## config.mk

```make
export PLATFORM = asap7
export DESIGN_NAME = regb_fifo_serializer_flat
export DESIGN_NICKNAME = d
export VERILOG_FILES = /design/src/rtl/regb_fifo_serializer_pkg.sv /design/src/rtl/regb_fifo_serializer_if.sv /design/src/rtl/regb_fifo_serializer_baud_tick.sv /design/src/rtl/regb_fifo_serializer.sv /design/src/flat_wrapper.sv
export SDC_FILE = /design/constraint.sdc
export NUM_CORES = 1
export LEC_CHECK = 0
export BUFFER_PORTS_ARGS = -buffer_cell BUFx2_ASAP7_75t_R
export CORE_MARGIN = 1.2
export CORE_UTILIZATION = 50
export CORNER = BC
export DETAILED_ROUTE_END_ITERATION = 8
export GPL_ROUTABILITY_DRIVEN = 0
export GPL_TIMING_DRIVEN = 0
export PLACE_DENSITY_LB_ADDON = 0.1
export SLEW_MARGIN = 10
export SYNTH_ARGS = -nofsm -noshare
export SYNTH_HDL_FRONTEND = slang
export SYNTH_SLANG_ARGS = --single-unit
```

## constraint.sdc

```tcl
# times in ps, capacitances in fF
create_clock -name clk -period 170 [get_ports clk]
set_clock_uncertainty 15 [all_clocks]
set_input_delay 17 -clock clk [delete_from_list [all_inputs] [get_ports clk]]
set_output_delay 17 -clock clk [all_outputs]
set_load 10 [all_outputs]
```

## src/rtl/regb_fifo_serializer_pkg.sv

```systemverilog
// Shared FSM state type and serial line levels for the FIFO-head serializer.
package regb_fifo_pkg;
  typedef enum logic [2:0] {IDLE, START, DATA, PARITY, STOP} state_t;

  localparam logic LINE_IDLE = 1'b1;
  localparam logic START_BIT = 1'b0;
  localparam logic STOP_BIT  = 1'b1;
endpackage

```

## src/rtl/regb_fifo_serializer_if.sv

```systemverilog
// FIFO-head pop handshake plus serial line/status bundle for regb_fifo_serializer.
interface regb_fifo_serializer_if #(parameter int WIDTH = 4);
  logic [WIDTH-1:0] fifo_data;
  logic             fifo_empty_n;
  logic             shift_out;
  logic             enable;
  logic             tx;
  logic             busy;
  logic             frame_done;

  modport slave  (input fifo_data, fifo_empty_n, enable,
                  output shift_out, tx, busy, frame_done);
  modport master (output fifo_data, fifo_empty_n, enable,
                  input shift_out, tx, busy, frame_done);
endinterface

```

## src/rtl/regb_fifo_serializer_baud_tick.sv

```systemverilog
// Bit-period divider: tick is high in the last of every DIV cycles; clear holds the count at zero.
module regb_baud_tick #(
  parameter int DIV = 4
) (
  input  logic clk,
  input  logic res_n,
  input  logic clear,
  output logic tick
);
  localparam int            CW   = (DIV > 1) ? $clog2(DIV) : 1;
  localparam logic [CW-1:0] LAST = CW'(DIV - 1);

  logic [CW-1:0] r_cnt;

  always_ff @(posedge clk or negedge res_n) begin
    if (!res_n) begin
      r_cnt <= '0;
    end else if (clear || (r_cnt == LAST)) begin
      r_cnt <= '0;
    end else begin
      r_cnt <= r_cnt + CW'(1);
    end
  end

  assign tick = (r_cnt == LAST);
endmodule

```

## src/rtl/regb_fifo_serializer.sv

```systemverilog
// Pops the FIFO head when idle and sends it as a start/data(LSB first)/[parity]/stop frame, DIV cycles per bit.
// Parity bit is present only when REGB_SER_PARITY_EN is defined; tx is registered, shift_out is combinational.
module regb_fifo_serializer
  import regb_fifo_pkg::*;
#(
  parameter int WIDTH = 4,
  parameter int DIV   = 4
) (
  input logic                  clk,
  input logic                  res_n,
  regb_fifo_serializer_if.slave bus
);
  localparam int            BW       = (WIDTH > 1) ? $clog2(WIDTH) : 1;
  localparam logic [BW-1:0] LAST_BIT = BW'(WIDTH - 1);

  state_t           r_state, w_state_nxt;
  logic [WIDTH-1:0] r_shreg, w_shreg_nxt;
  logic [BW-1:0]    r_bitcnt, w_bitcnt_nxt;
  logic             r_tx, w_tx_nxt;
  logic             w_tick, w_pop, w_done, w_clear;
`ifdef REGB_SER_PARITY_EN
  logic             r_par, w_par_nxt;
`endif

  assign w_clear = (r_state == IDLE);

  regb_baud_tick #(.DIV(DIV)) u_baud_tick (
    .clk   (clk),
    .res_n (res_n),
    .clear (w_clear),
    .tick  (w_tick)
  );

  // Gated by res_n so the FIFO is never popped while reset is held.
  assign w_pop = res_n & (r_state == IDLE) & bus.enable & bus.fifo_empty_n;

  always_ff @(posedge clk or negedge res_n) begin
    if (!res_n) begin
      r_state  <= IDLE;
      r_shreg  <= '0;
      r_bitcnt <= '0;
      r_tx     <= LINE_IDLE;
`ifdef REGB_SER_PARITY_EN
      r_par    <= 1'b0;
`endif
    end else begin
      r_state  <= w_state_nxt;
      r_shreg  <= w_shreg_nxt;
      r_bitcnt <= w_bitcnt_nxt;
      r_tx     <= w_tx_nxt;
`ifdef REGB_SER_PARITY_EN
      r_par    <= w_par_nxt;
`endif
    end
  end

  always_comb begin
    w_state_nxt  = r_state;
    w_shreg_nxt  = r_shreg;
    w_bitcnt_nxt = r_bitcnt;
    w_tx_nxt     = LINE_IDLE;
    w_done       = 1'b0;
`ifdef REGB_SER_PARITY_EN
    w_par_nxt    = r_par;
`endif
    case (r_state)
      IDLE: begin
        if (w_pop) begin
          w_state_nxt  = START;
          w_shreg_nxt  = bus.fifo_data;
          w_bitcnt_nxt = '0;
`ifdef REGB_SER_PARITY_EN
          w_par_nxt    = ^bus.fifo_data;
`endif
        end
      end
      START: begin
        if (w_tick) w_state_nxt = DATA;
      end
      DATA: begin
        if (w_tick) begin
          w_shreg_nxt = r_shreg >> 1;
          if (r_bitcnt == LAST_BIT) begin
            w_bitcnt_nxt = '0;
`ifdef REGB_SER_PARITY_EN
            w_state_nxt  = PARITY;
`else
            w_state_nxt  = STOP;
`endif
          end else begin
            w_bitcnt_nxt = r_bitcnt + BW'(1);
          end
        end
      end
`ifdef REGB_SER_PARITY_EN
      PARITY: begin
        if (w_tick) w_state_nxt = STOP;
      end
`endif
      STOP: begin
        if (w_tick) begin
          w_state_nxt = IDLE;
          w_done      = 1'b1;
        end
      end
      default: w_state_nxt = IDLE;
    endcase

    // tx is registered from the state being entered, so it lines up with that state's cycles.
    case (w_state_nxt)
      START:   w_tx_nxt = START_BIT;
      DATA:    w_tx_nxt = w_shreg_nxt[0];
`ifdef REGB_SER_PARITY_EN
      PARITY:  w_tx_nxt = r_par;
`endif
      STOP:    w_tx_nxt = STOP_BIT;
      default: w_tx_nxt = LINE_IDLE;
    endcase
  end

  assign bus.shift_out  = w_pop;
  assign bus.tx         = r_tx;
  assign bus.busy       = (r_state != IDLE);
  assign bus.frame_done = w_done;
endmodule

```

## src/flat_wrapper.sv

```systemverilog
// flat-port wrapper written by rule: the top's interface ports become plain ports
module regb_fifo_serializer_flat import regb_fifo_pkg::*;
#(
  parameter int WIDTH = 4,
  parameter int DIV   = 4
)
  (clk, res_n, bus_fifo_data, bus_fifo_empty_n, bus_enable, bus_shift_out, bus_tx, bus_busy, bus_frame_done);
  regb_fifo_serializer_if #(.WIDTH(WIDTH)) bus_i ();
  input logic clk;
  input logic res_n;
  input wire logic [$bits(bus_i.fifo_data)-1:0] bus_fifo_data;
  input wire logic [$bits(bus_i.fifo_empty_n)-1:0] bus_fifo_empty_n;
  input wire logic [$bits(bus_i.enable)-1:0] bus_enable;
  output wire logic [$bits(bus_i.shift_out)-1:0] bus_shift_out;
  output wire logic [$bits(bus_i.tx)-1:0] bus_tx;
  output wire logic [$bits(bus_i.busy)-1:0] bus_busy;
  output wire logic [$bits(bus_i.frame_done)-1:0] bus_frame_done;
  assign bus_i.fifo_data = bus_fifo_data;
  assign bus_i.fifo_empty_n = bus_fifo_empty_n;
  assign bus_i.enable = bus_enable;
  assign bus_shift_out = bus_i.shift_out;
  assign bus_tx = bus_i.tx;
  assign bus_busy = bus_i.busy;
  assign bus_frame_done = bus_i.frame_done;
  regb_fifo_serializer #(.WIDTH(WIDTH), .DIV(DIV)) u_core (.clk(clk), .res_n(res_n), .bus(bus_i));
endmodule
```

== Yosys cells after proc, flatten, opt, wreduce, memory -nomap -nowiden ==
Index checks and enable logic that the tools add are counted.
Word-level totals
  bits in registers: 12
  latch bits: 0
  memory bits (writable): 0
  memory bits (read-only): 0
  input port bits: 8
  logic and storage cells: 42
  memories: 0
Cells by class
  add/subtract/negate cells: 2
  multipliers: 0
  divide/modulo/power cells: 0
  $lt $le $gt $ge: 0
  equal/unequal tests: 9
  shift-type cells: 0
  muxes and demuxes: 17
  bitwise operators: 3
  reduce and logical (&&, ||, !) cells: 5
Operators by type and width (number)
  $mux W3: 5
  $pmux W3 S4: 1
  $mux W2: 4
  $mux W4: 2
  $pmux W4 S2: 1
  $eq A3 B1 Y1 const B: 2
  $eq A3 B2 Y1 const B: 2
  $add A2 B1 Y2 const B: 2
  $eq A2 B2 Y1 const B: 2
  $ne A2 B2 Y1 const B: 2
  $pmux W2 S2: 1
  $and A1 B1 Y1: 3
  $eq A3 B3 Y1 const B: 1
  $logic_not A3 Y1: 1
  $reduce_and A3 Y1: 1
  $reduce_bool A3 Y1: 1
  $mux W1: 2
  $pmux W1 S2: 1
  $reduce_bool A2 Y1: 1
  $logic_or A1 B1 Y1: 1

== Depth between registers and ports, before layout ==
Gate-level depths: netlist of the first run.
  word-level depth: 8
  mapped depth: 5
  depth with buffers taken out: 4

== Hierarchy ==
From an unflattened synthesis of the first run, not the netlist that was laid out.
Unflattened totals
  cells, all modules: 68
  area, all modules: 9.696 sq um
Modules (own cells, without submodules)
  regb_fifo_serializer: instances 1, cells an instance 60, area each 8.354 sq um, sequential area each 3.791 sq um
  regb_baud_tick: instances 1, cells an instance 8, area each 1.341 sq um, sequential area each 0.758 sq um

== Least setup slack after synthesis of the first run ==
Ideal clock, no wire load.
  kind: reg-to-reg
  start: register u_core.r_state[0]
  end: register u_core.r_tx (netlist: u_core.bus.tx)
  arrival: 141.6 ps
  data required time: 140.3 ps
  path slack: -1.3 ps
  cell stages (with the launch flop): 5
  cell sequence: DFFASRHQNx1 > AND3x4 > AND2x4 > AO32x1 > OA31x2
Between the ends
  word-level cells in the longest chain between the ends: 8
  elaborated cells on any way between the ends: 18
RTL lines
  from (decl): RTL line regb_fifo_serializer.sv:16  | state_t r_state, w_state_nxt;
  from (signal assigned): RTL line regb_fifo_serializer.sv:47  | r_state <= w_state_nxt;
  $logic_not A3 Y1 *: RTL line regb_fifo_serializer.sv:35  | assign w_pop = res_n & (r_state == IDLE) & bus.enable & bus.fifo_empty_n;
  $and A1 B1 Y1 * (3 in a row): RTL line regb_fifo_serializer.sv:35
  via bus_shift_out: RTL line flat_wrapper.sv:14  | output wire logic [$bits(bus_i.shift_out)-1:0] bus_shift_out;
  $mux W3: RTL line regb_fifo_serializer.sv:68  | if (w_pop) begin
  $pmux W3 S4: RTL line regb_fifo_serializer.sv:66  | case (r_state)
  $eq A3 B2 Y1 or $eq A3 B1 Y1 (tied branches): RTL line regb_fifo_serializer.sv:110  | case (w_state_nxt)
  $pmux W1 S2 *: RTL line regb_fifo_serializer.sv:110
  via u_core.w_tx_nxt: RTL line regb_fifo_serializer.sv:19  | logic r_tx, w_tx_nxt;
  to (signal assigned): RTL line regb_fifo_serializer.sv:50  | r_tx <= w_tx_nxt;
  to (decl): RTL line regb_fifo_serializer.sv:19
Mark *: on every way through the listed nets, which the timed path passes. The rest lies on a longest branch. The select of a mux whose other input is x is not followed.
A chain may end at the register's enable or synchronous reset.

== Final worst setup path of the first run ==
  start: register u_core.r_state[1]
  end: output bus_shift_out
Between the ends
  word-level cells in the longest chain between the ends: 4
RTL lines (RTL line)
  $logic_not A3 Y1: regb_fifo_serializer.sv:35
  $and A1 B1 Y1 (3 in a row): regb_fifo_serializer.sv:35
  to (decl): flat_wrapper.sv:14
Every way passes these cells.

==> summary.md, run 1 <==
| Metric | Value |
|---|---|
| CTS tree | done |
| Number of warnings issued by yosys | 1 |
| TritonCTS Buffers | 3 |
| Core area | 16.8 um2 |
| Final HPWL DP | 108 um |
| Vias in the first global route | 706 |
| Violated checks | negative setup slack |
| Row count | 15 |
| Clock transition at the registers of the reported paths | 15 ps |
| Share of cells above drive strength 1 | 45.2% |
| Launch instance of the worst min-delay path | bus_fifo_data[0] |
| P_leak | 7.36 nW |
| Proportion of synthesized chip area in sequential cells | 51.1% |
| Critical Path Sink Type | output port |
| Proportion of netlist area held by the largest area contributor | 51.1% |
| Setup repair after global routing missed its margin | yes |
| Synth Register Bits | 12 |
| Setup TNS after final layout | -14.9 ps |
| Category of the critical setup timing path | reg -> out |
| Worst R2R Setup Slack | -4 ps |
| Most frequent cell after synthesis | INVx1_ASAP7_75t_R |
| Area overhead of the layout relative to synthesis | 50.5% |
| Routed via count divided by cell count | 5.26 |
| Area of the mapped netlist | 8.89 um2 |
| Total detailed-routing wirelength | 174 um |
| Largest driver fanout on the critical path | 6 |
| Non-Filler Instances | 134 |
| Pre-antenna DRT Iters | 2 |
| Via total after detailed routing | 705 |
| Width of the chip | 6.62 um |
| Routed length per instance | 1.30 um |
| Filler cell count | 85 |
| DRC violations left | 0 |
| Synth cell count leaders | 13 x INVx1_ASAP7_75t_R, 12 x DFFASRHQNx1_ASAP7_75t_R, 5 x AND3x1_ASAP7_75t_R, 5 x AO21x1_ASAP7_75t_R, 5 x AO32x1_ASAP7_75t_R |
| Required time worst endpoint | 138 ps |
| WL M2 | 56 um |
| Antenna Diode Count | 0 |
| Status | finished with violations |
| End point of the worst hold path | u_core.r_shreg[0]$_DFF_PN0_ |
| Share of synthesized flip-flops with an asynchronous set or reset | 100% |
| Number of unique standard cell types used by synthesis | 19 |
| Total length of routed M3 wires | 89 um |
| Switching Fraction | 38.4% |
| Setup WS post-layout | -8.88 ps |
| GRT Overall Usage | 5.25% |
| Clock sink count | 12 |
| Clk buf depth | 2 |
| Switching component of the power | 0.201 mW |
| Hold Vio Cnt, Final | 0 |
| Highest Clock Rate | 5590 MHz |
| Syn avg cell area | 0.148 um2 |
| Port Buffer Count | 11 |
| Internal power | 0.322 mW |
| Leading area contributor after synthesis | DFFASRHQNx1_ASAP7_75t_R |
| Portion of the clock cycle consumed by the worst path in the final layout | 105% |
| Routed length on M4 | 17 um |
| WHS Path Cells | 3 |
| Fraction of power consumed by the clock network | 10.9% |
| First-iteration detailed-routing DRC count | 15 |
| Time the worst path needs with I/O delays and setup | 179 ps |
| Gate count after technology mapping | 60 |
| H-Tree Level Count | 1 |
| Vertical die dimension | 6.62 um |
| Worst-path cell with the longest stage delay | DFFASRHQNx1_ASAP7_75t_R |
| Arrival @ worst endpoint | 147 ps |
| Share of total power in sequential cells | 33.5% |
| Reg2Reg Capture Point | u_core.bus.tx$_DFF_PN1_ |
| Clock latency of the later-clocked register in the worst-skew pair | 30 ps |
| Worst rel slew slack | 87.5% |
| R2r startpoint | u_core.r_state[1]$_DFF_PN0_ |
| Net count of the finished layout | 114 |
| Global-route wire length before repair | 281 um |
| Aggregate global routing overflow | 0 |
| Crit path cell chain | AND3x4 > AND2x4 > BUFx12f |
| Top post-synthesis cells by area | DFFASRHQNx1_ASAP7_75t_R 51%, AO32x1_ASAP7_75t_R 6.6%, INVx1_ASAP7_75t_R 6.4% |
| Initial core utilization | 52.8% |
| Uppermost metal layer occupied by signal nets | M5 |
| Ports placed on the boundary | 12 |
| Class of the most critical hold timing path | in -> reg |
| Primary flip-flop cell chosen by synthesis mapping | DFFASRHQNx1_ASAP7_75t_R |
| Maximum Capacitance Violations | 0 |
| Cell chosen for the clock root | BUFx2_ASAP7_75t_R |
| Depth of the most critical reg-to-reg path | 5 |
| Power per Cell Area | 39,100 mW/mm2 |
| Number of placed cells counting well taps | 112 |
| Logic gate share of total power | 55.6% |
| Actual transition at the worst max-transition pin | 39.9 ps |
| Worst path max stage delay | 51 ps |
| Maximum vdd drop | 8.84 mV |
| Final ANT Viol Nets | 0 |
| Pin count of the biggest net entering global routing | 13 |
| Final max-slew violation count | 0 |
| Setup violations, final | 6 |
| CP startpoint kind | flop |
| Total die area | 43.8 um2 |
-- state kept, by name, summed over array words and instances (netlist names) --
signal and flops:
u_core.u_baud_tick.r_cnt 2, u_core.r_shreg 4, u_core.r_state 3, u_core.bus.tx 1, u_core.r_bitcnt 2
-- power groups by stage --
stage,registers (mW),clock network [mW],logic (mW)
after floorplan,0.175,0,0.187
after global placement,0.178,0,0.216
after detailed placement,0.178,0,0.217
after CTS,0.175,0.0580,0.259
after global routing,0.178,0.0625,0.302
final,0.176,0.0569,0.291
-- metal layers --
metal	track usage [%]	vias to the layer above
M1	-	278
M2	8.95	376
M3	11.2	37
M4	2.45	14
M5	3.13	0
M6	0	0
M7	0	-
-- cell families after synthesis --
group           after synthesis  synth area share, %
compound gates               16                 21.6
simple gates                 16                 17.7
buf+inv                      14                 7.21
flops                        12                 51.1
xor+xnor                      1                 1.80
other cells                   1                0.492
-- repair_timing --
item                                   CTS  global route
pin swaps                                5             5
resized for setup                       10             5
setup buffers                            6             6
hold buffers                             7             0
endpoints found under the hold margin   15             0
setup endpoints to repair                4             7
-- final cells by class --
cell class | count | area [um2] | area share, %
inverter | 13 | 0.583 | 4.36
tie | 12 | 0.525 | 3.92
tap | 30 | 0.875 | 6.54
timing repair buffer | 30 | 2.76 | 20.6
clock buffer | 3 | 0.219 | 1.63
sequential | 12 | 4.55 | 34.0
buffer | 1 | 0.146 | 1.09
multi-input combinational | 33 | 3.73 | 27.9
-- worst max-delay path, delay by kind of cell (launching register included) --
kind | cells | cell delay [ps]
DFF | 1 | 51
and+or+nand+nor | 2 | 47
buffers and inverters | 1 | 16
-- worst max-delay path by stage --
stage | cells after the start | slack [ps] | start | end
2_1_floorplan | 4 | 0.8 | u_core.r_state[0]$_DFF_PN0_ | u_core.bus.tx$_DFF_PN1_
3_3_place_gp | 5 | -0.8 | u_core.r_state[1]$_DFF_PN0_ | u_core.bus.tx$_DFF_PN1_
3_5_place_dp | 5 | -1 | u_core.r_state[1]$_DFF_PN0_ | u_core.bus.tx$_DFF_PN1_
4_1_cts | 3 | -11 | u_core.r_state[1]$_DFF_PN0_ | bus_shift_out
5_1_grt | 3 | -14 | u_core.r_state[1]$_DFF_PN0_ | bus_shift_out
6_report | 3 | -9 | u_core.r_state[1]$_DFF_PN0_ | bus_shift_out
-- layout by cell type (no fill, tap or decap), drive strengths merged --
| cell type | n |
|---|---|
| AND3 | 6 |
| AOI21 | 2 |
| BUF | 34 |
| DFFASRHQN | 12 |
| AOI211 | 1 |
| NOR2 | 2 |
| AO22 | 1 |
| OR2 | 2 |
| AOI22 | 1 |
| XNOR2 | 1 |
| TIEHI | 12 |
| OA31 | 1 |
| OR3 | 1 |
| INV | 13 |
| AO21 | 5 |
| AO32 | 5 |
| AND2 | 5 |
-- through the flow --
stage / hold WS, ps / utilization (%) / total power, mW / setup slack (ps) / area [um2]
after floorplan: -23.8 / - / 0.362 / 0.800 / 9.37
after global routing: 0.721 / 79.5 / 0.543 / -14.0 / 13.4
after CTS: 1.19 / 75.2 / 0.493 / -10.5 / 12.7
final: 1.58 / 79.5 / 0.523 / -8.88 / 13.4
after detailed placement: 6.64 / 65.6 / 0.395 / -1.27 / 11.1
after global placement: 6.64 / 65.6 / 0.393 / -0.827 / 11.1
Note: power is estimated with default switching activity, not from simulation.
==> run 2, diff against run 1 <==
- SYNTH_HIERARCHICAL: not set -> 1
- SYNTH_MINIMUM_KEEP_SIZE: not set -> 0
==> run 2 against run 1 <==
- the run still ends with negative setup slack unresolved
- worst setup slack lost 7.3 ps
- wire length grew 17%
- combinational power grew 20%
- flip-flop and latch count is the same
- fmax shrank 3.9%
- synthesized cell count grew 13%
- hold slack gained 5.8 ps
- critical path depth grew 1
- global-route usage grew 0.65 points
- synthesized area grew 9.0%
- clock power grew 2%
- critical path type unchanged
==> summary.md, run 2 <==
| Metric | Value |
|---|---|
| Routed via count divided by cell count | 5.50 (+4.6%) |
| Logic gate share of total power | 60.2% (+4.6 points) |
| Top library cells by usage in the layout, fill and taps aside | 20 x BUFx2_ASAP7_75t_R, 13 x BUFx3_ASAP7_75t_R, 12 x INVx1_ASAP7_75t_R, 12 x DFFASRHQNx1_ASAP7_75t_R, 12 x TIEHIx1_ASAP7_75t_R |
| Time the worst path needs with I/O delays and setup | 186 ps (+7.28 ps) |
| Class of the most critical hold timing path | in -> reg |
| Share of cells above drive strength 1 | 44.3% (-0.84 points) |
| H-Tree Level Count | 1 (unchanged) |
| Worst-path cell with the longest stage delay | DFFASRHQNx1_ASAP7_75t_R |
| CTS tree | done |
| Via total after detailed routing | 798 (+13%) |
| Portion of the clock cycle consumed by the worst path in the final layout | 110% (+4.3 points) |
| Maximum vdd drop | 10.8 mV (+22%) |
| Largest driver fanout on the critical path | 2 (-4) |
| Most frequent cell after synthesis | INVx1_ASAP7_75t_R |
| Clock sink count | 12 (unchanged) |
| Initial core utilization | 55.4% (+2.6 points) |
| Port Buffer Count | 11 (unchanged) |
| Worst path max stage delay | 47 ps (-4 ps) |
| Leading cell type in the layout, fill and taps excluded | BUFx2_ASAP7_75t_R |
| Maximum Capacitance Violations | 0 (unchanged) |
| Proportion of synthesized chip area in sequential cells | 46.9% (-4.2 points) |
| Largest delay share family, worst path | simple AND/OR/NAND/NOR gates |
| Switching component of the power | 0.230 mW (+14%) |
| Arrival @ worst endpoint | 154 ps (+7 ps) |
| Total die area | 46.3 um2 (+5.7%) |
| Area of the mapped netlist | 9.70 um2 (+9.0%) |
| Number of warnings issued by yosys | 34 (+33) |
| Total non-filler cell area in the finished layout | 14.5 um2 (+8.1%) |
| Category of the critical setup timing path | reg -> out |
| Depth of the most critical reg-to-reg path | 6 (+1) |
| Reg with most FFs | u_core/r_shreg |
| Gate count after technology mapping | 68 (+13%) |
| P_leak | 8.31 nW (+13%) |
| Width of the chip | 6.80 um (+2.8%) |
| Synth Register Bits | 12 (unchanged) |
| Crit path cell chain | AND3x4 > AND4x1 > BUFx6f > BUFx12f |
| Syn avg cell area | 0.143 um2 (-3.8%) |
| Net count of the finished layout | 125 (+9.6%) |
| Area overhead of the layout relative to synthesis | 49.2% |
| Post-placement cell area | 11.8 um2 (+7.0%) |
| Status | finished with violations |
| Pin count of the biggest net entering global routing | 13 (unchanged) |
| Largest registers ranked by flip-flop count | u_core/r_shreg: 4 flops, u_core/r_state: 3 flops |
| Number of unique standard cell types used by synthesis | 25 (+6) |
| Total detailed-routing wirelength | 204 um (+17%) |
| Final max-slew violation count | 0 (unchanged) |
| Synth cell count leaders | 13 x INVx1_ASAP7_75t_R, 12 x DFFASRHQNx1_ASAP7_75t_R, 5 x AND4x1_ASAP7_75t_R, 5 x AO21x1_ASAP7_75t_R |
| Critical path depth | 4 (+1) |
| Final HPWL DP | 121 um (+12%) |
| Fraction of power consumed by the clock network | 10.0% (-0.9 points) |
| Final ANT Viol Nets | 0 (unchanged) |
| Vertical die dimension | 6.80 um (+2.8%) |
| Crit path buf inv count | 2 (+1) |
| Power per Cell Area | 40,100 mW/mm2 (+2.6%) |
| Proportion of netlist area held by the largest area contributor | 46.9% (-4.2 points) |
| Global-route wire length before repair | 322 um (+15%) |
| CP startpoint kind | flop |
| Share of synthesized flip-flops with an asynchronous set or reset | 100% (unchanged) |
| Primary flip-flop cell chosen by synthesis mapping | DFFASRHQNx1_ASAP7_75t_R |
| Cell chosen for the clock root | BUFx2_ASAP7_75t_R |
| Vias in the first global route | 735 (+4.1%) |
| Worst rel slew slack | 87.3% (-0.28 points) |
| Row count | 15 (unchanged) |
| Setup repair after global routing missed its margin | yes |
| Internal power | 0.351 mW (+8.8%) |
| Hold Vio Cnt, Final | 0 (unchanged) |
| Final core utilization | 82.7% (+3.2 points) |
| Required time worst endpoint | 138 ps (about the same) |
| Pre-antenna DRT Iters | 2 (unchanged) |
| Top post-synthesis cells by area | DFFASRHQNx1_ASAP7_75t_R 47%, INVx1_ASAP7_75t_R 5.9%, AND4x1_ASAP7_75t_R 5.3% |
| Actual transition at the worst max-transition pin | 40.8 ps (+0.904 ps) |
| Highest Clock Rate | 5370 MHz (-3.9%) |
| Ports placed on the boundary | 12 (unchanged) |
| Setup WS pre-CTS | -20.1 ps (-18.8 ps) |
| GRT Overall Usage | 5.91% (+0.65 points) |
| Setup WS post-layout | -16.2 ps (-7.28 ps) |
| Routed length per instance | 1.41 um (+8.3%) |
| Leading area contributor after synthesis | DFFASRHQNx1_ASAP7_75t_R |
| TritonCTS Buffers | 3 (unchanged) |
| Switching Fraction | 39.6% (+1.1 points) |
| Antenna Diode Count | 0 (unchanged) |
| Max FFs per register | 4 (unchanged) |
| First-iteration detailed-routing DRC count | 10 (-5) |
| Critical Path Sink Type | output port |
| DRC violations left | 0 (unchanged) |
| Violated checks | negative setup slack |
| Share of total power in sequential cells | 29.9% (-3.6 points) |
| Setup TNS after final layout | -95.4 ps (-80.5 ps) |
| WHS Path Cells | 4 (+1) |
| Clock latency of the later-clocked register in the worst-skew pair | 30 ps (about the same) |
| Aggregate global routing overflow | 0 (unchanged) |
| Core area | 17.5 um2 (+3.9%) |
| Setup violations, final | 10 (+4) |
| Clk buf depth | 2 (unchanged) |
| Clock transition at the registers of the reported paths | 16 ps (about the same) |
## run 2: cell count changes in the layout (fill, tap and decap cells not counted), moves of 2 or more
cell,change
BUFx3_ASAP7_75t_R,+2
AO21x2_ASAP7_75t_R,+2
AND2x2_ASAP7_75t_R,-3
BUFx2_ASAP7_75t_R,+2
AND4x1_ASAP7_75t_R,+4
BUFx6f_ASAP7_75t_R,+2
NAND2x1_ASAP7_75t_R,+2
NOR2x1_ASAP7_75t_R,+2
AO32x1_ASAP7_75t_R,-3
## run 2: worst register-to-register path, stage delays in order, from the launching register on
cell,delay [ps]
DFFASRHQNx1_ASAP7_75t_R,47
AND3x4_ASAP7_75t_R,23
AND4x1_ASAP7_75t_R,24
BUFx6f_ASAP7_75t_R,15
BUFx6f_ASAP7_75t_R,15
AO32x1_ASAP7_75t_R,18
AO21x2_ASAP7_75t_R,12
## run 2: logic make-up (layout without fill, tap and decap cells)
kind of cell	after synthesis	count (layout)	synth area share [%]
AOI/OAI and AO/OA	16	16	19.1
xor gates and xnor gates	1	1	1.80
buffers and inverters	16	53	9.62
DFF	12	12	46.9
other	2	12	0.902
and+or+nand+nor	21	21	21.7
## run 2: final cells by class
type	count	area, um2
Sequential cell	12	4.55
Buffer	2	0.292
Multi-Input combinational cell	38	4.20
Timing Repair Buffer	35	3.22
Clock buffer	3	0.219
Fill cell	75	3.03
Inverter	13	0.583
Tie cell	12	0.525
Tap cell	30	0.875
## run 2: power by group through the flow
| stage | Combinational [mW] | Clock (mW) | Sequential [mW] |
|---|---|---|---|
| CTS | 0.324 | 0.0583 | 0.172 |
| global placement | 0.252 | 0 | 0.182 |
| detailed placement | 0.255 | 0 | 0.183 |
| global route | 0.361 | 0.0631 | 0.176 |
| finish | 0.349 | 0.0578 | 0.173 |
| floorplan | 0.223 | 0 | 0.179 |
## run 2: path summary, 6_finish.rpt
check | slack (ps) | start | end
setup / recovery | -16 | u_core/r_state[0]$_DFF_PN0_ | bus_shift_out
hold / removal | 7 | bus_fifo_data[3] | u_core/r_shreg[3]$_DFFE_PN0P_
setup reg to reg | -13 | u_core/r_state[0]$_DFF_PN0_ | u_core/r_shreg[2]$_DFFE_PN0P_
hold reg to reg | 35 | u_core/r_shreg[1]$_DFFE_PN0P_ | u_core/r_shreg[1]$_DFFE_PN0P_
max in group asynchronous | 105 | res_n | u_core/bus.tx$_DFF_PN1_
min in group asynchronous | 9 | res_n | u_core/u_baud_tick/r_cnt[0]$_DFF_PN0_
## run 2: metal layers
layer,vias up,global-route usage [%],wire [um]
M2,427,11.6,72
M7,-,0,0
M4,11,2.38,20
M6,0,0,0
M1,308,-,-
M5,0,3.33,9
M3,52,11.7,103
## run 2: per-stage QoR
step	cells	power (mW)	hold slack, ps
6_report	145	0.580	7.38
5_1_grt	145	0.600	5.93
4_1_cts	139	0.554	7.15
3_5_place_dp	119	0.438	6.58
3_3_place_gp	119	0.434	6.64
2_1_floorplan	78	0.402	-23.8
## run 2: what timing repair did
item	CTS	global route
gates resized for setup	13	3
hold buffers	9	0
pin swaps	4	7
setup buffers	8	7
endpoints found under the setup margin	10	11
endpoints found under the hold margin	17	0
==> run 3, diff against run 2 <==
- MAX_ROUTING_LAYER: not set -> M5
==> run 3 against run 2 <==
- the run still ends with negative setup slack unresolved
- register-to-register slack about the same
- via count rose by 5.4%
- fmax grew 0.14%
- count of clock-buffer cells in the layout is the same
- critical path type unchanged
==> summary.md, run 3 (synthesis gave the netlist of run 2 again) <==
| Metric | Value |
|---|---|
| Maximum Capacitance Violations | 0 (unchanged) |
| CTS tree | done |
| Crit path cell chain | NOR2x1 > BUFx6f > AND4x2 > BUFx6f |
| Worst path max stage delay | 47 ps (about the same) |
| Filler cell count | 82 (+9.3%) |
| Pin count of the biggest net entering global routing | 13 (unchanged) |
| Hold Vio Cnt, Final | 0 (unchanged) |
| P_leak | 8.16 nW (-1.8%) |
| Power after layout | 0.578 mW (-0.32%) |
| WHS Path Cells | 4 (unchanged) |
| Power per Cell Area | 40,400 mW/mm2 (+0.69%) |
| CP startpoint kind | flop |
| Cell chosen for the clock root | BUFx2_ASAP7_75t_R |
| Setup WS pre-CTS | -20.1 ps (-0.0392 ps) |
| Post-placement cell area | 11.8 um2 (unchanged) |
| Antenna Diode Count | 0 (unchanged) |
| Category of the critical setup timing path | reg -> out |
| H-Tree Level Count | 1 (unchanged) |
| Port Buffer Count | 11 (unchanged) |
| Top library cells by usage in the layout, fill and taps aside | 20 x BUFx2_ASAP7_75t_R, 12 x INVx1_ASAP7_75t_R, 12 x DFFASRHQNx1_ASAP7_75t_R, 12 x TIEHIx1_ASAP7_75t_R, 10 x BUFx3_ASAP7_75t_R |
| Total die area | 46.3 um2 (unchanged) |
| Critical Path Sink Type | output port |
| Max FFs per register | 4 (unchanged) |
| Setup WS post-layout | -15.9 ps (+0.253 ps) |
| Final max-slew violation count | 0 (unchanged) |
| Reg2Reg Capture Point | u_core/bus.tx$_DFF_PN1_ |
| Setup repair after global routing missed its margin | yes |
| Violated checks | negative setup slack |
| Share of cells above drive strength 1 | 43.4% (-0.98 points) |
| Largest driver fanout on the critical path | 5 (+3) |
| Core area | 17.5 um2 (unchanged) |
| Total non-filler cell area in the finished layout | 14.3 um2 (-1.0%) |
| Largest registers ranked by flip-flop count | u_core/r_shreg: 4 flops, u_core/r_state: 3 flops |
| Clock transition at the registers of the reported paths | 17 ps (about the same) |
| Row count | 15 (unchanged) |
| Maximum vdd drop | 12.8 mV (+18%) |
| Portion of the clock cycle consumed by the worst path in the final layout | 109% (-0.15 points) |
| R2r startpoint | u_core/u_baud_tick/r_cnt[1]$_DFF_PN0_ |
| Multi-input combinational cell area | 4.20 um2 (unchanged) |
| Setup violations, final | 9 (-1) |
| Initial core utilization | 55.4% (unchanged) |
| Pre-antenna DRT Iters | 2 (unchanged) |
| Vertical die dimension | 6.80 um (unchanged) |
| Vias in the first global route | 724 (-1.5%) |
| Routed via count divided by cell count | 5.88 (+6.9%) |
| Aggregate global routing overflow | 0 (unchanged) |
| Worst-path cell with the longest stage delay | DFFASRHQNx1_ASAP7_75t_R |
| Most common cell type on the critical path | BUFx6f_ASAP7_75t_R |
| Launch instance of the worst min-delay path | bus_fifo_data[3] |
| DRC violations left | 0 (unchanged) |
| Via total after detailed routing | 841 (+5.4%) |
| Global-route wire length before repair | 326 um (+1.2%) |
| End point of the worst hold path | u_core/r_shreg[3]$_DFFE_PN0P_ |
| Critical path depth | 4 (unchanged) |
| Crit path buf inv count | 2 (unchanged) |
| Status | finished with violations |
| Arrival @ worst endpoint | 154 ps (about the same) |
| Reg with most FFs | u_core/r_shreg |
| Final ANT Viol Nets | 0 (unchanged) |
| Depth of the most critical reg-to-reg path | 6 (unchanged) |
| Time the worst path needs with I/O delays and setup | 186 ps (-0.253 ps) |
| Area overhead of the layout relative to synthesis | 47.7% |
| Ports placed on the boundary | 12 (unchanged) |
| Routed length per instance | 1.47 um (+4.4%) |
| Final HPWL DP | 121 um (unchanged) |
| Required time worst endpoint | 138 ps (about the same) |
| Worst R2R Setup Slack | -11 ps (about the same) |
| Worst rel slew slack | 87.5% (+0.20 points) |
| First-iteration detailed-routing DRC count | 15 (+5) |
| Total detailed-routing wirelength | 210 um (+2.9%) |
| Class of the most critical hold timing path | in -> reg |
| TritonCTS Buffers | 3 (unchanged) |
| Clk buf depth | 2 (unchanged) |
| Largest delay share family, worst path | flip-flops |
| GRT Overall Usage | 7.85% (+1.9 points) |
| Leading cell type in the layout, fill and taps excluded | BUFx2_ASAP7_75t_R |
| Highest Clock Rate | 5380 MHz (+0.14%) |
| Clock latency of the later-clocked register in the worst-skew pair | 30 ps (about the same) |
| Actual transition at the worst max-transition pin | 40.2 ps (-0.627 ps) |
| Setup TNS after final layout | -97.7 ps (-2.29 ps) |
| Clock sink count | 12 (unchanged) |
| Net count of the finished layout | 123 (-1.6%) |
| Width of the chip | 6.80 um (unchanged) |
| Flip-flop and latch area | 4.55 um2 (unchanged) |
==> run 3: cell count changes in the layout (fill, tap and decap cells not counted), sizes merged <==
cell,delta
BUF,-2
==> run 3: area by class of cell <==
| cell class | count | share of cell area [%] |
|---|---|---|
| tie cells | 12 | 3.67 |
| inverters | 13 | 4.07 |
| flip-flops and latches | 12 | 31.8 |
| clock buffers | 3 | 1.53 |
| well taps | 30 | 6.11 |
| plain buffers | 2 | 2.04 |
| repair buffers | 33 | 21.5 |
| multi-input cells | 38 | 29.3 |
==> run 3: per-layer routing <==
metal	GRT usage, %	wire length, um
M7	-	0
M6	-	0
M5	3.03	9
M4	2.09	24
M3	12.2	105
M2	12.1	69
==> run 3: power breakdown <==
| part | switching [mW] | internal, mW | leakage, nW |
|---|---|---|---|
| Clock | 0.0346 | 0.0239 | 0.130 |
| Sequential | 0.0262 | 0.148 | 1.31 |
| Combinational | 0.173 | 0.173 | 6.72 |
==> run 3: metrics by stage <==
stage          util, %  instances  hold slack [ps]
6_report          81.8        143             7.26
5_1_grt           81.8        143             6.16
4_1_cts           79.3        139             7.14
3_5_place_dp      67.6        119             6.59
3_3_place_gp      67.6        119             6.65
2_1_floorplan        -         78            -23.8
==> run 3: timing repair <==
| item | 4_1_cts | 5_1_grt |
|---|---|---|
| setup buffers | 8 | 5 |
| pin swaps | 4 | 4 |
| resized for setup | 13 | 3 |
| hold buffers | 9 | 0 |
| endpoints found under the hold margin | 17 | 0 |
| endpoints found under the setup margin | 10 | 11 |
==> run 3: worst max path at each step <==
stage / start / slack, ps / end
3_3_place_gp: u_core/u_baud_tick/r_cnt[0]$_DFF_PN0_ / -19 / u_core/bus.tx$_DFF_PN1_
4_1_cts: u_core/r_state[1]$_DFF_PN0_ / -21 / bus_shift_out
6_report: u_core/u_baud_tick/r_cnt[1]$_DFF_PN0_ / -16 / bus_frame_done
3_5_place_dp: u_core/u_baud_tick/r_cnt[0]$_DFF_PN0_ / -20 / u_core/bus.tx$_DFF_PN1_
2_1_floorplan: u_core/r_state[2]$_DFF_PN0_ / -12 / u_core/r_shreg[1]$_DFFE_PN0P_
5_1_grt: u_core/r_state[1]$_DFF_PN0_ / -21 / bus_shift_out
==> run 3: worst register-to-register path, stage delays in order (launching register included) <==
cell                     delay [ps]
DFFASRHQNx1_ASAP7_75t_R          47
NOR2x1_ASAP7_75t_R               17
BUFx6f_ASAP7_75t_R               17
BUFx6f_ASAP7_75t_R               11
AOI211x1_ASAP7_75t_R             19
OR4x1_ASAP7_75t_R                34
OAI21x1_ASAP7_75t_R               8
